**src/rtl/uart_line_sched.sv**
```systemverilog
// uart_line_sched: buffers received bytes in an external FIFO and releases them to uart_tx a whole line at a time.
module uart_line_sched #(
  parameter int          DEPTH        = 16,
  parameter logic [7:0]  EOL          = 8'h0D,
  parameter int          IDLE_TIMEOUT = 1536
) (
  input  logic                         clk_in,
  input  logic                         n_rst,
  input  logic                         uart_rx_valid_in,
  input  logic [7:0]                   uart_rx_data_in,
  input  logic                         uart_tx_ready_in,
  input  logic                         fifo_empty_in,
  input  logic                         fifo_full_in,
  input  logic [7:0]                   fifo_rd_data_in,
  output logic                         fifo_wr_en,
  output logic [7:0]                   fifo_wr_data_out,
  output logic                         fifo_rd_en,
  output logic                         uart_tx_en,
  output logic [7:0]                   uart_tx_data_out,
  output logic [$clog2(DEPTH+1)-1:0]   level_out,
  output logic [$clog2(DEPTH+1)-1:0]   lines_out,
  output logic                         overflow_out,
  output logic                         draining_out
);
  localparam int LW = $clog2(DEPTH + 1);
  localparam int IW = IDLE_TIMEOUT > 0 ? $clog2(IDLE_TIMEOUT + 1) : 1;
  localparam logic [LW-1:0] FULL = LW'(DEPTH);
  localparam logic [IW-1:0] IDLE_MAX = IW'(IDLE_TIMEOUT);
  typedef enum logic [2:0] {S_IDLE, S_RD, S_RDW, S_TX, S_GUARD, S_TXW} state_t;
  state_t state, state_nxt;
  logic [IW-1:0] idle_cnt;
  logic [LW-1:0] level_nxt, lines_nxt;
  logic flush, flush_set, wr_acc, eol_in, lines_dec;
  assign wr_acc    = uart_rx_valid_in && !fifo_full_in;
  assign eol_in    = wr_acc && uart_rx_data_in == EOL;
  assign lines_dec = state == S_TXW && uart_tx_ready_in && uart_tx_data_out == EOL && lines_out != '0;
  assign flush_set = level_out != '0 && lines_out == '0 &&
                     (level_out == FULL || (IDLE_TIMEOUT > 0 && idle_cnt == IDLE_MAX));
  always_comb begin
    level_nxt = level_out + LW'(wr_acc && level_out != FULL) - LW'(fifo_rd_en && level_out != '0);
    lines_nxt = lines_out + LW'(eol_in && lines_out != FULL) - LW'(lines_dec);
  end
  always_ff @(posedge clk_in or negedge n_rst) begin
    if (!n_rst) begin
      fifo_wr_en       <= 1'b0;
      fifo_wr_data_out <= '0;
      uart_tx_data_out <= '0;
      level_out        <= '0;
      lines_out        <= '0;
      overflow_out     <= 1'b0;
      idle_cnt         <= '0;
      flush            <= 1'b0;
      state            <= S_IDLE;
    end else begin
      fifo_wr_en   <= wr_acc;
      if (wr_acc) fifo_wr_data_out <= uart_rx_data_in;
      overflow_out <= overflow_out || (uart_rx_valid_in && fifo_full_in);
      level_out    <= level_nxt;
      lines_out    <= lines_nxt;
      idle_cnt     <= uart_rx_valid_in ? '0 :
                      (level_out != '0 && idle_cnt != IDLE_MAX) ? idle_cnt + IW'(1) : idle_cnt;
      flush        <= level_out == '0 ? 1'b0 : (flush || flush_set);
      if (state == S_RDW) uart_tx_data_out <= fifo_rd_data_in;
      state        <= state_nxt;
    end
  end
  always_comb begin
    state_nxt    = state;
    fifo_rd_en   = state == S_RD && !fifo_empty_in;
    uart_tx_en   = state == S_TX;
    draining_out = state != S_IDLE;
    case (state)
      S_IDLE:  state_nxt = ((lines_out != '0 || flush) && uart_tx_ready_in) ? S_RD : S_IDLE;
      S_RD:    state_nxt = fifo_empty_in ? S_IDLE : S_RDW;
      S_RDW:   state_nxt = S_TX;
      S_TX:    state_nxt = S_GUARD;
      S_GUARD: state_nxt = S_TXW;
      // a pending complete line keeps the drain going without dropping back to idle
      S_TXW:   if (uart_tx_ready_in)
                 state_nxt = (lines_nxt != '0 ||
                              (uart_tx_data_out != EOL && flush && level_out != '0)) ? S_RD : S_IDLE;
      default: state_nxt = S_IDLE;
    endcase
  end
endmodule
```
**config.mk**
```make
export PLATFORM = ihp-sg13g2
export DESIGN_NAME = uart_line_sched
export DESIGN_NICKNAME = d
export VERILOG_FILES = /design/src/rtl/uart_line_sched.sv
export SDC_FILE = /design/constraint.sdc
export NUM_CORES = 1
export LEC_CHECK = 0
export ABC_CLOCK_PERIOD_IN_PS = 2150
export BUFFER_PORTS_ARGS = -buffer_cell sg13g2_buf_2
export CAP_MARGIN = 10
export CORE_MARGIN = 18
export CORE_UTILIZATION = 33
export DETAILED_ROUTE_END_ITERATION = 12
export MAX_ROUTING_LAYER = Metal4
export PLACE_DENSITY = 0.56
export REMOVE_ABC_BUFFERS = 1
export SYNTH_ARGS = -nofsm -noshare
export SYNTH_HDL_FRONTEND = slang
export SYNTH_SLANG_ARGS = --single-unit
```
**constraint.sdc**
```tcl
create_clock -name clk_in -period 2.15 [get_ports clk_in]
set_input_delay 0.3225 -clock clk_in [delete_from_list [all_inputs] [get_ports clk_in]]
set_output_delay 0.3225 -clock clk_in [all_outputs]
set_load 0.02 [all_outputs]
```
After elaboration in Yosys (flattened, before gate mapping)
Index checks and enable logic that the tools add are counted.
{"block": "totals", "register_bits": 43, "output_inout_bits": 31, "elab_cells": 67, "in_bits": 22}
{"block": "classes", "n_reduce_logical": 31, "muxes": 8, "eq_ne": 14, "n_addsub": 5}
{"operator": "$mux 11", "n": 2}
{"operator": "$pmux 3 s6", "n": 1}
{"operator": "$eq 8x4->1 const B", "n": 2}
{"operator": "$logic_and 1x1->1", "n": 16}
{"operator": "$reduce_bool 5->1", "n": 3}
{"operator": "$add 11x1->11 const B", "n": 1}
{"operator": "$eq 11x11->1 const B", "n": 1}
{"operator": "$ne 11x11->1 const B", "n": 1}
{"operator": "$add 5x1->5", "n": 2}
{"operator": "$logic_not 5->1", "n": 2}
{"operator": "$ne 5x5->1 const B", "n": 2}
{"operator": "$sub 5x1->5", "n": 2}
{"operator": "$ne 8x4->1 const B", "n": 1}
{"operator": "$eq 3x2->1 const B", "n": 2}
{"operator": "$eq 3x3->1 const B", "n": 2}
{"operator": "$eq 5x5->1 const B", "n": 1}
{"operator": "$logic_or 1x1->1", "n": 5}
{"operator": "$eq 3x1->1 const B", "n": 1}
{"operator": "$logic_not 3->1", "n": 1}
{"operator": "$mux 1", "n": 3}
{"operator": "$mux 3", "n": 1}
{"operator": "$reduce_bool 3->1", "n": 1}
{"operator": "$logic_not 1->1", "n": 2}
{"operator": "$mux 2", "n": 1}
{"operator": "2 further kinds", "n": 2}

Longest topological paths before layout
Gate-level depths: netlist of run 1.
{"block": "logic_depth", "word_depth": 11, "mapped_depth": 8, "depth_no_buf": 8}

Worst setup path after synthesis of run 1
Ideal clock, no wire load.
{"block": "synth_timing", "path_kind": "in2reg", "startpoint": "input port fifo_full_in", "endpoint": "register state[0]", "t_arrival_ns": 1.220, "required_ns": 2.027, "cell_stages": 7, "slack_ns": 0.807, "path_buffers": 0, "setup_ns": 0.123, "cell_sequence": "nand2b_2 -> nor4_2 -> nand3_1 -> xnor2_1 -> a22oi_1 -> nor4_1 -> o21ai_1"}
{"block": "synth_between", "elab_chain_cells": 11}
{"item": "from (decl)", "line": "13", "source": "input logic fifo_full_in,"}
{"item": "$logic_not 1->1", "line": "34", "source": "assign wr_acc = uart_rx_valid_in && !fifo_full_in;"}
{"item": "$logic_and 1x1->1", "line": "34"}
{"item": "$logic_and 1x1->1", "line": "35", "source": "assign eol_in = wr_acc && uart_rx_data_in == EOL;"}
{"item": "$logic_and 1x1->1", "line": "41", "source": "lines_nxt = lines_out + LW'(eol_in && lines_out != FULL) - LW'(lines_dec);"}
{"item": "$add 5x1->5", "line": "41"}
{"item": "$sub 5x1->5", "line": "41"}
{"item": "$reduce_bool 5->1", "line": "80", "source": "state_nxt = (lines_nxt != '0 ||"}
{"item": "$logic_or 1x1->1", "line": "80"}
{"item": "$mux 1", "line": "81", "source": "(uart_tx_data_out != EOL && flush && level_out != '0)) ? S_RD : S_IDLE;"}
{"item": "$mux 3", "line": "79", "source": "S_TXW: if (uart_tx_ready_in)"}
{"item": "$pmux 3 s6", "line": "72", "source": "case (state)"}
{"item": "to (signal assigned)", "line": "64", "source": "state <= state_nxt;"}
{"item": "to (decl)", "line": "30", "source": "state_t state, state_nxt;"}
No other way between the ends. The select of a mux whose other input is x is not followed.
A chain may end at the register's enable or synchronous reset.

Worst setup path after layout of run 1
{"block": "layout_timing", "startpoint": "input port fifo_full_in", "endpoint": "register state[0]"}
{"block": "layout_between", "elab_chain_cells": 11}
{"item": "$logic_not 1->1", "line": "34"}
{"item": "$logic_and 1x1->1", "line": "34"}
{"item": "$logic_and 1x1->1", "line": "35"}
{"item": "$logic_and 1x1->1", "line": "41"}
{"item": "$add 5x1->5", "line": "41"}
{"item": "$sub 5x1->5", "line": "41"}
{"item": "named net lines_nxt[3]", "line": "32", "source": "logic [LW-1:0] level_nxt, lines_nxt;"}
{"item": "$reduce_bool 5->1", "line": "80"}
{"item": "$logic_or 1x1->1", "line": "80"}
{"item": "$mux 1", "line": "81"}
{"item": "$mux 3", "line": "79"}
{"item": "$pmux 3 s6", "line": "72"}
The timed path passes the listed nets, and every way through them passes these cells. The select of a mux whose other input is x is not followed.

==> Flow_metrics.wiki, run 1 <==
{| class="wikitable"
! Metric !! Value
|-
| Leading cell types by total area after synthesis || dfrbpq_1 (54%), mux2_1 (8.9%), xnor2_1 (5.2%), nor2_1 (4.1%), nand2_1 (3.6%)
|-
| Library cell occupying the most area in the post-synthesis netlist || dfrbpq_1
|-
| Residual DRC count || 0
|-
| Placed cell count || 267
|-
| Instance area after placement || 0.00439 mm2
|-
| Number of top-level design ports || 53
|-
| HPWL after detailed placement || 5.72 mm
|-
| Via count of the first global-routing pass || 1890
|-
| Number of max-fanout violations in the final report || 0
|-
| Synth Warn # || 1
|-
| Synthesized flop and latch total || 43
|-
| Worst-case headroom to the max-slew limit || 88.8%
|-
| Number of buffers inserted by post-CTS setup repair || 0
|-
| Post-Route Setup TNS || 0 ns
|-
| Number of CTS-inserted buffers || 9
|-
| Crit Reg-Reg Startpoint || state[0]
|-
| WHS Path Cells || 2
|-
| Worst-margin pin slew || 0.280 ns
|-
| Area grow syn2layout || 17.3%
|-
| P_leak || 442 nW
|-
| Number of cells in the finished layout apart from fillers || 281
|-
| Endpoint of the worst-slack reg-to-reg timing path || state[0]
|-
| Unique masters post-synth || 30
|-
| Worst reg2reg path depth || 7
|-
| Worst hold path endpoint || idle_cnt[6]
|-
| Maximum number of pins on one net before global-route repair || 9
|-
| Effective utilization at floorplan || 34.0%
|-
| Residual antenna-violating net count after detailed routing || 0
|-
| Top cells by count, synth || dfrbpq_1 (43), nor2_1 (22), mux2_1 (19), nand2_1 (19), xnor2_1 (14)
|-
| Total power per unit cell area || 527 mW/mm2
|-
| Data arrival time at the worst-slack endpoint || 1.51 ns
|-
| Required time of the critical path || 2.27 ns
|-
| Critical Path Stages || 8
|-
| Number of antenna diodes || 0
|-
| Category of the worst setup path capture point || register
|-
| Filler cell count || 749
|-
| Count of hold buffers inserted by post-cts repair || 0
|-
| Class of the most critical hold timing path || primary input to register
|-
| TritonCTS clock tree || done
|-
| Clock transition at path regs || 0.05 ns
|-
| Worst slack, placed || 0.510 ns
|-
| Wire length of the first global-routing pass || 11.7 mm
|-
| Type of origin of the critical path || primary input
|-
| Minimum period implied by the final worst setup slack || 1.39 ns
|-
| Design area || 0.00455 mm2
|-
| Cells resized by post-CTS repair || 0
|-
| Final hold violation count || 0
|-
| Sequential element share of the synthesized area || 54.3%
|-
| Max-slew violation count || 0
|-
| Proportion of netlist area held by the largest area contributor || 54.3%
|-
| Cells along the critical path || buf_2 > nand2b_2 > nor4_2 > nand3_1 > a22oi_1 > xnor2_1 > nor4_1 > o21ai_1
|-
| # port buffers || 52
|-
| Count of H-tree levels built during CTS || 3
|-
| Number of placement rows || 28
|-
| Leading cell type by number of instances after synthesis || dfrbpq_1
|-
| Largest incremental delay on the critical path || 0.27 ns
|-
| Iteration-0 DRC count of the detailed router || 68
|-
| Final wirelength || 7.24 mm
|-
| Overall die height || 144 um
|-
| Bufs on Longest Clock Path || 2
|-
| Result of the run || complete, no violations
|-
| Global route overflow || 0
|-
| Area enclosed by the die boundary || 0.0209 mm2
|-
| Post-Synthesis Cells || 208
|-
| Number of clock sinks seen by CTS || 43
|-
| Vias || 1656
|-
| Portion of the clock cycle consumed by the worst path in the final layout || 64.6%
|-
| Final Net Count || 300
|-
| Worst clock skew on the final layout || 0.00677 ns
|-
| Area of the core region || 0.0114 mm2
|-
| Main synth FF type || dfrbpq_1
|-
| Startpoint of the tightest hold check path || uart_rx_valid_in
|-
| Routed vias/inst || 5.89
|-
| Category of the critical setup timing path || primary input to register
|-
| Root Driver || buf_4
|-
| FMAX || 0.720 GHz
|-
| Well-tap cell count || 0
|-
| Wire length per cell || 25.8 um
|-
| Setup repair after global routing missed its margin || no
|-
| Global-route usage over all layers || 6.95%
|-
| Worst path bufs/invs || 1
|-
| Mapped Area || 0.00388 mm2
|-
| Routability congestion estimate from global placement || 0.638
|-
| Mean post-synth cell area || 18.7 um2
|-
| Kind of cell adding the most delay to the critical path || simple AND/OR/NAND/NOR gates
|-
| Die Span X || 144 um
|-
| Fraction of layout instances using a drive strength above 1 || 22.8%
|-
| Worst Path Max Fanout || 5
|-
| Initial antenna violation count || 0
|-
| Reported max-cap violation count || 0
|-
| Slowest-stage cell, CP || nand3_1
|-
| Final number of setup-violating endpoints || 0
|-
| Reg-to-reg setup timing slack || 0.77 ns
|-
| Peak supply drop || 8.95 mV
|-
| Skew-Pair Late Insertion Delay || 0.23 ns
|-
| Drt pass-1 iters || 4
|-
| Least setup slack across all paths after layout || 0.760 ns
|}
-- cell families after synthesis --
logic type	share of synthesized area, %
DFF	54.3
xor gates and xnor gates	7.48
muxes	8.88
and+or+nand+nor	22.7
buffers and inverters	2.43
AOI/OAI and AO/OA	4.25
-- cell type report --
type                       count  area [um2]  share of cell area (%)
clock buffer                   9         131                    2.87
sequential                    43        2110                    46.3
clock inverter                 5        27.2                   0.598
inverter                       9        49.0                    1.08
timing repair buffer          64         559                    12.3
multi-input combinational    151        1680                    36.9
-- worst max-delay path by stage --
stage / start / endpoint / slack, ns
5_1_grt: state[2] / level_out[4] / 0.63
3_3_place_gp: fifo_full_in / state[0] / 0.61
6_report: fifo_full_in / state[0] / 0.76
4_1_cts: state[2] / fifo_rd_en / 0.74
2_1_floorplan: fifo_full_in / state[0] / 0.67
3_5_place_dp: fifo_full_in / state[0] / 0.51
-- metrics by stage --
step / power, mW / hold slack (ns) / utilization (%)
5_1_grt: 2.53 / 0.222 / 39.8
6_report: 2.40 / 0.244 / 39.8
3_3_place_gp: 2.08 / 0.273 / 38.4
4_1_cts: 2.42 / 0.231 / 39.8
3_5_place_dp: 2.08 / 0.277 / 38.4
2_1_floorplan: 1.83 / 0.308 / -
-- state kept, by name, indices dropped and copies added, names as in the netlist --
register / flops
fifo_wr_en: 1
overflow_out: 1
idle_cnt: 11
lines_out: 5
uart_tx_data_out: 8
level_out: 5
state: 3
fifo_wr_data_out: 8
flush: 1
-- report_power, final --
part	total (mW)	switching [mW]	internal, mW
clock network	0.344	0.183	0.161
logic	0.593	0.309	0.284
registers	1.46	0.121	1.34
total	2.40	0.613	1.79
-- cells in the final DEF (no fill, tap or decap) --
cell / count
dfrbpq_1: 43
or2_1: 2
nand4_1: 3
nor2b_2: 1
nand2_1: 19
nor4_2: 1
nand2b_2: 1
or3_1: 4
or4_1: 2
a21oi_1: 5
mux2_1: 19
xnor2_1: 14
and2_1: 4
o21ai_1: 7
buf_2: 52
nor2b_1: 4
and4_1: 3
nand3_1: 8
a22oi_1: 4
buf_1: 12
nor4_1: 5
buf_4: 9
inv_1: 14
xor2_1: 6
nand2b_1: 5
a21o_1: 1
nor3_1: 7
nand3b_1: 1
nor2_1: 22
and3_1: 3
-- routing by layer --
layer / part of all wire (%) / vias up / routed length, um / global-route usage (%)
Metal3: 48 / 15 / 3450 / 8.18
Metal5: 0 / - / 0 / -
Metal2: 52 / 744 / 3740 / 12.3
Metal4: 0.68 / 0 / 49 / 0
Metal1: - / 897 / - / -
Note: power is estimated with default switching activity, not from simulation.
==> run 2: changes to the inputs <==
--- a/config.mk
+++ b/config.mk
@@ -5,7 +5,8 @@
 export SDC_FILE = /design/constraint.sdc
 export NUM_CORES = 1
 export LEC_CHECK = 0
-export ABC_CLOCK_PERIOD_IN_PS = 2150
+export ABC_AREA = 1
+export ABC_CLOCK_PERIOD_IN_PS = 1340
 export BUFFER_PORTS_ARGS = -buffer_cell sg13g2_buf_2
 export CAP_MARGIN = 10
 export CORE_MARGIN = 18
==> constraint.sdc (replaced) <==
create_clock -name clk_in -period 1.34 [get_ports clk_in]
set_input_delay 0.201 -clock clk_in [delete_from_list [all_inputs] [get_ports clk_in]]
set_output_delay 0.201 -clock clk_in [all_outputs]
set_load 0.02 [all_outputs]
==> run 2 against run 1 <==
  * Worst setup slack got worse by 0.85 ns
  * Sequential power rose by 59%
  * Design area rose by 21%
  * Flip-flop and latch count did not move
  * The run now ends with setup timing unresolved
  * Final cell count rose by 53%
  * Global-route usage rose by 0.60 points
  * Die area rose by 3.0%
==> Flow_metrics.wiki, run 2 <==
{| class="wikitable"
! Metric !! Value
|-
| Result of the run || finished, violations left (was complete, no violations)
|-
| Failing checks || setup timing
|-
| Global-route usage over all layers || 7.55% (was 6.95%)
|-
| Count of H-tree levels built during CTS || 3 (unchanged)
|-
| Registers with the highest flip-flop counts || idle_cnt: 11 flops, fifo_wr_data_out: 8 flops, uart_tx_data_out: 8 flops (unchanged)
|-
| Required time of the critical path || 1.46 ns (was 2.27 ns)
|-
| Endpoint of the worst-slack reg-to-reg timing path || state[0] (unchanged)
|-
| HPWL after detailed placement || 6.20 mm (was 5.72 mm)
|-
| Least setup slack across all paths after layout || -0.0901 ns (was 0.760 ns)
|-
| Area enclosed by the die boundary || 0.0215 mm2 (was 0.0209 mm2)
|-
| Bufs on Longest Clock Path || 2 (unchanged)
|-
| Final hold violation count || 0 (unchanged)
|-
| Number of placement rows || 29 (was 28)
|-
| Iteration-0 DRC count of the detailed router || 113 (was 68)
|-
| Effective utilization at floorplan || 33.5% (was 34.0%)
|-
| Unique masters post-synth || 28 (was 30)
|-
| Worst Path Max Fanout || 4 (was 5)
|-
| Global route overflow || 0 (unchanged)
|-
| Skew-Pair Late Insertion Delay || 0.23 ns (about the same)
|-
| Type of origin of the critical path || register (was primary input)
|-
| TritonCTS clock tree || done (unchanged)
|-
| Sequential element share of the synthesized area || 52.2% (was 54.3%)
|-
| Final worst hold slack || 0.137 ns (was 0.244 ns)
|-
| Area of the core region || 0.0120 mm2 (was 0.0114 mm2)
|-
| Reported max-cap violation count || 0 (unchanged)
|-
| Wire length per cell || 19.0 um (was 25.8 um)
|-
| Setup repair after global routing missed its margin || yes (was no)
|-
| Most common cell after layout, fill and taps aside || buf_1 (was buf_2)
|-
| Reg-to-reg setup timing slack || -0.09 ns (was 0.77 ns)
|-
| Initial antenna violation count || 0 (unchanged)
|-
| Number of CTS-inserted buffers || 9 (unchanged)
|-
| Clock transition at path regs || 0.05 ns (about the same)
|-
| Overall die height || 147 um (was 144 um)
|-
| Launch point of the critical path || lines_out[2] (was fifo_full_in)
|-
| Highest-count cells in the layout ignoring fill and taps || buf_1 (106), buf_2 (57), dfrbpq_1 (37), inv_1 (35), nand2_1 (33) (was buf_2 (52), dfrbpq_1 (43), nor2_1 (22), nand2_1 (19), mux2_1 (19))
|-
| Class of the most critical hold timing path || primary input to register (unchanged)
|-
| Library cell occupying the most area in the post-synthesis netlist || dfrbpq_1 (unchanged)
|-
| Top cells by count, synth || dfrbpq_1 (43), nand2_1 (37), inv_1 (34) (was dfrbpq_1 (43), nor2_1 (22), mux2_1 (19), nand2_1 (19), xnor2_1 (14))
|-
| Synth Warn # || 1 (unchanged)
|-
| Proportion of netlist area held by the largest area contributor || 52.2% (was 54.3%)
|-
| Worst reg2reg path depth || 15 (was 7)
|-
| P_leak || 430 nW (was 442 nW)
|-
| Crit Reg-Reg Startpoint || lines_out[2] (was state[0])
|-
| Number of clock sinks seen by CTS || 43 (unchanged)
|-
| Routed vias/inst || 4.96 (was 5.89)
|-
| Number of top-level design ports || 53 (unchanged)
|-
| Final Net Count || 448 (was 300)
|-
| Category of the worst setup path capture point || register (unchanged)
|-
| Last element of the critical path || state[0] (unchanged)
|-
| Final number of setup-violating endpoints || 1 (was 0)
|-
| Worst clock skew on the final layout || 0.00538 ns (was 0.00677 ns)
|-
| Main synth FF type || dfrbpq_1 (unchanged)
|-
| Number of flip-flops under the largest register name || 11 (unchanged)
|-
| Largest reg by FF count || idle_cnt (unchanged)
|-
| Routability congestion estimate from global placement || 0.576 (was 0.638)
|-
| Category of the critical setup timing path || register to register (was primary input to register)
|-
| Vias || 2128 (was 1656)
|-
| # port buffers || 52 (unchanged)
|-
| Minimum period implied by the final worst setup slack || 1.43 ns
|-
| Maximum number of pins on one net before global-route repair || 9 (unchanged)
|-
| Total power per unit cell area || 817 mW/mm2 (was 527 mW/mm2)
|-
| Final wirelength || 8.13 mm (was 7.24 mm)
|-
| Drt pass-1 iters || 4 (unchanged)
|-
| Residual DRC count || 0 (unchanged)
|-
| Mapped Area || 0.00404 mm2 (was 0.00388 mm2)
|-
| Max-slew violation count || 0 (unchanged)
|-
| FMAX || 0.699 GHz
|-
| Leading cell type by number of instances after synthesis || dfrbpq_1 (unchanged)
|-
| Synthesized flop and latch total || 43 (unchanged)
|-
| Count of hold buffers inserted by post-cts repair || 0 (unchanged)
|-
| Design area || 0.00552 mm2 (was 0.00455 mm2)
|-
| Data arrival time at the worst-slack endpoint || 1.55 ns (was 1.51 ns)
|-
| Worst-case headroom to the max-slew limit || 88.8% (about the same)
|-
| Well-tap cell count || 0 (unchanged)
|-
| Via count of the first global-routing pass || 2286 (was 1890)
|-
| Area grow syn2layout || 36.8% (was 17.3%)
|-
| Portion of the clock cycle consumed by the worst path in the final layout || 107%
|-
| Wire length of the first global-routing pass || 13.3 mm (was 11.7 mm)
|-
| Root Driver || buf_4 (unchanged)
|-
| Die Span X || 147 um (was 144 um)
|-
| Number of max-fanout violations in the final report || 0 (unchanged)
|-
| Mean post-synth cell area || 15.8 um2 (was 18.7 um2)
|-
| Fraction of layout instances using a drive strength above 1 || 26.6% (was 22.8%)
|-
| Number of antenna diodes || 0 (unchanged)
|-
| Instance area after placement || 0.00500 mm2 (was 0.00439 mm2)
|-
| Post-Synthesis Cells || 255 (was 208)
|-
| Layout Utilization || 45.8% (was 39.8%)
|-
| Residual antenna-violating net count after detailed routing || 0 (unchanged)
|-
| Worst-margin pin slew || 0.281 ns (was 0.280 ns)
|-
| Leading cell types by total area after synthesis || dfrbpq_1 (52%), nand2_1 (6.7%), mux2_1 (5.4%), nor2_1 (4.9%), inv_1 (4.6%) (was dfrbpq_1 (54%), mux2_1 (8.9%), xnor2_1 (5.2%), nor2_1 (4.1%), nand2_1 (3.6%))
|-
| Peak supply drop || 5.44 mV (was 8.95 mV)
|}
run 2: worst min path at each step:
stage / start / to / slack [ns] / cells past startpoint
finish: fifo_rd_data_in[2] / uart_tx_data_out[2] / 0.14 / 3
global route: fifo_rd_data_in[3] / uart_tx_data_out[3] / 0.13 / 2
CTS: fifo_rd_data_in[2] / uart_tx_data_out[2] / 0.13 / 3
detailed placement: overflow_out / overflow_out / 0.28 / 1
global placement: idle_cnt[10] / idle_cnt[10] / 0.27 / 1
floorplan: uart_rx_valid_in / idle_cnt[1] / 0.26 / 1
run 2: cell families after synthesis:
group	Yosys count	share of synthesized area [%]
simple gates	131	28.2
compound gates	18	4.49
flops	43	52.2
mux	12	5.39
xor+xnor	10	3.60
buf+inv	41	6.11
run 2: what timing repair did:
| item | CTS | global route |
|---|---|---|
| setup buffers | 36 | 11 |
| pin swaps | 10 | 16 |
| gates cloned | 0 | 0 |
| hold endpoints to repair | 0 | 0 |
| endpoints found under the setup margin | 2 | 10 |
| gates resized for setup | 7 | 16 |
run 2: area by class of cell:
cell class | count | area [um2]
sequential | 43 | 2120
inverter | 38 | 225
multi-input combinational | 171 | 1730
clock inverter | 5 | 27.2
fill | 759 | 6530
timing repair buffer | 163 | 1290
clock buffer | 9 | 131
run 2: stage by stage:
stage / instances / total power, mW / worst slack (ns) / setup TNS [ns]
after floorplan: 252 / 3.13 / -0.0939 / -0.0975
after global placement: 375 / 3.74 / -0.0913 / -0.110
after detailed placement: 375 / 3.76 / -0.115 / -0.166
after CTS: 425 / 4.49 / -0.0519 / -0.0526
after global routing: 429 / 4.81 / -0.206 / -0.625
final: 429 / 4.51 / -0.0901 / -0.0901
run 2: per-layer routing:
layer,wire (um),global-route usage (%),vias to the layer above
Metal1,-,-,1198
Metal2,4770,14.6,906
Metal3,3220,7.79,24
Metal4,145,0.238,0
Metal5,0,-,-
run 2: worst max-delay path: stages, from the launching register on:
cell and delay, ns:
dfrbpq_2 0.19, nor2_2 0.09, nand4_1 0.10, buf_2 0.12, buf_1 0.07, buf_1 0.06
buf_1 0.07, buf_1 0.06, buf_1 0.06, buf_1 0.06, buf_1 0.06, buf_1 0.07
nor2_2 0.05, nor3_1 0.05, nor4_2 0.14, nand2_1 0.07
run 2: power by group:
group,internal [mW],switching [mW]
Combinational,0.789,0.836
Sequential,2.21,0.116
Clock,0.258,0.305
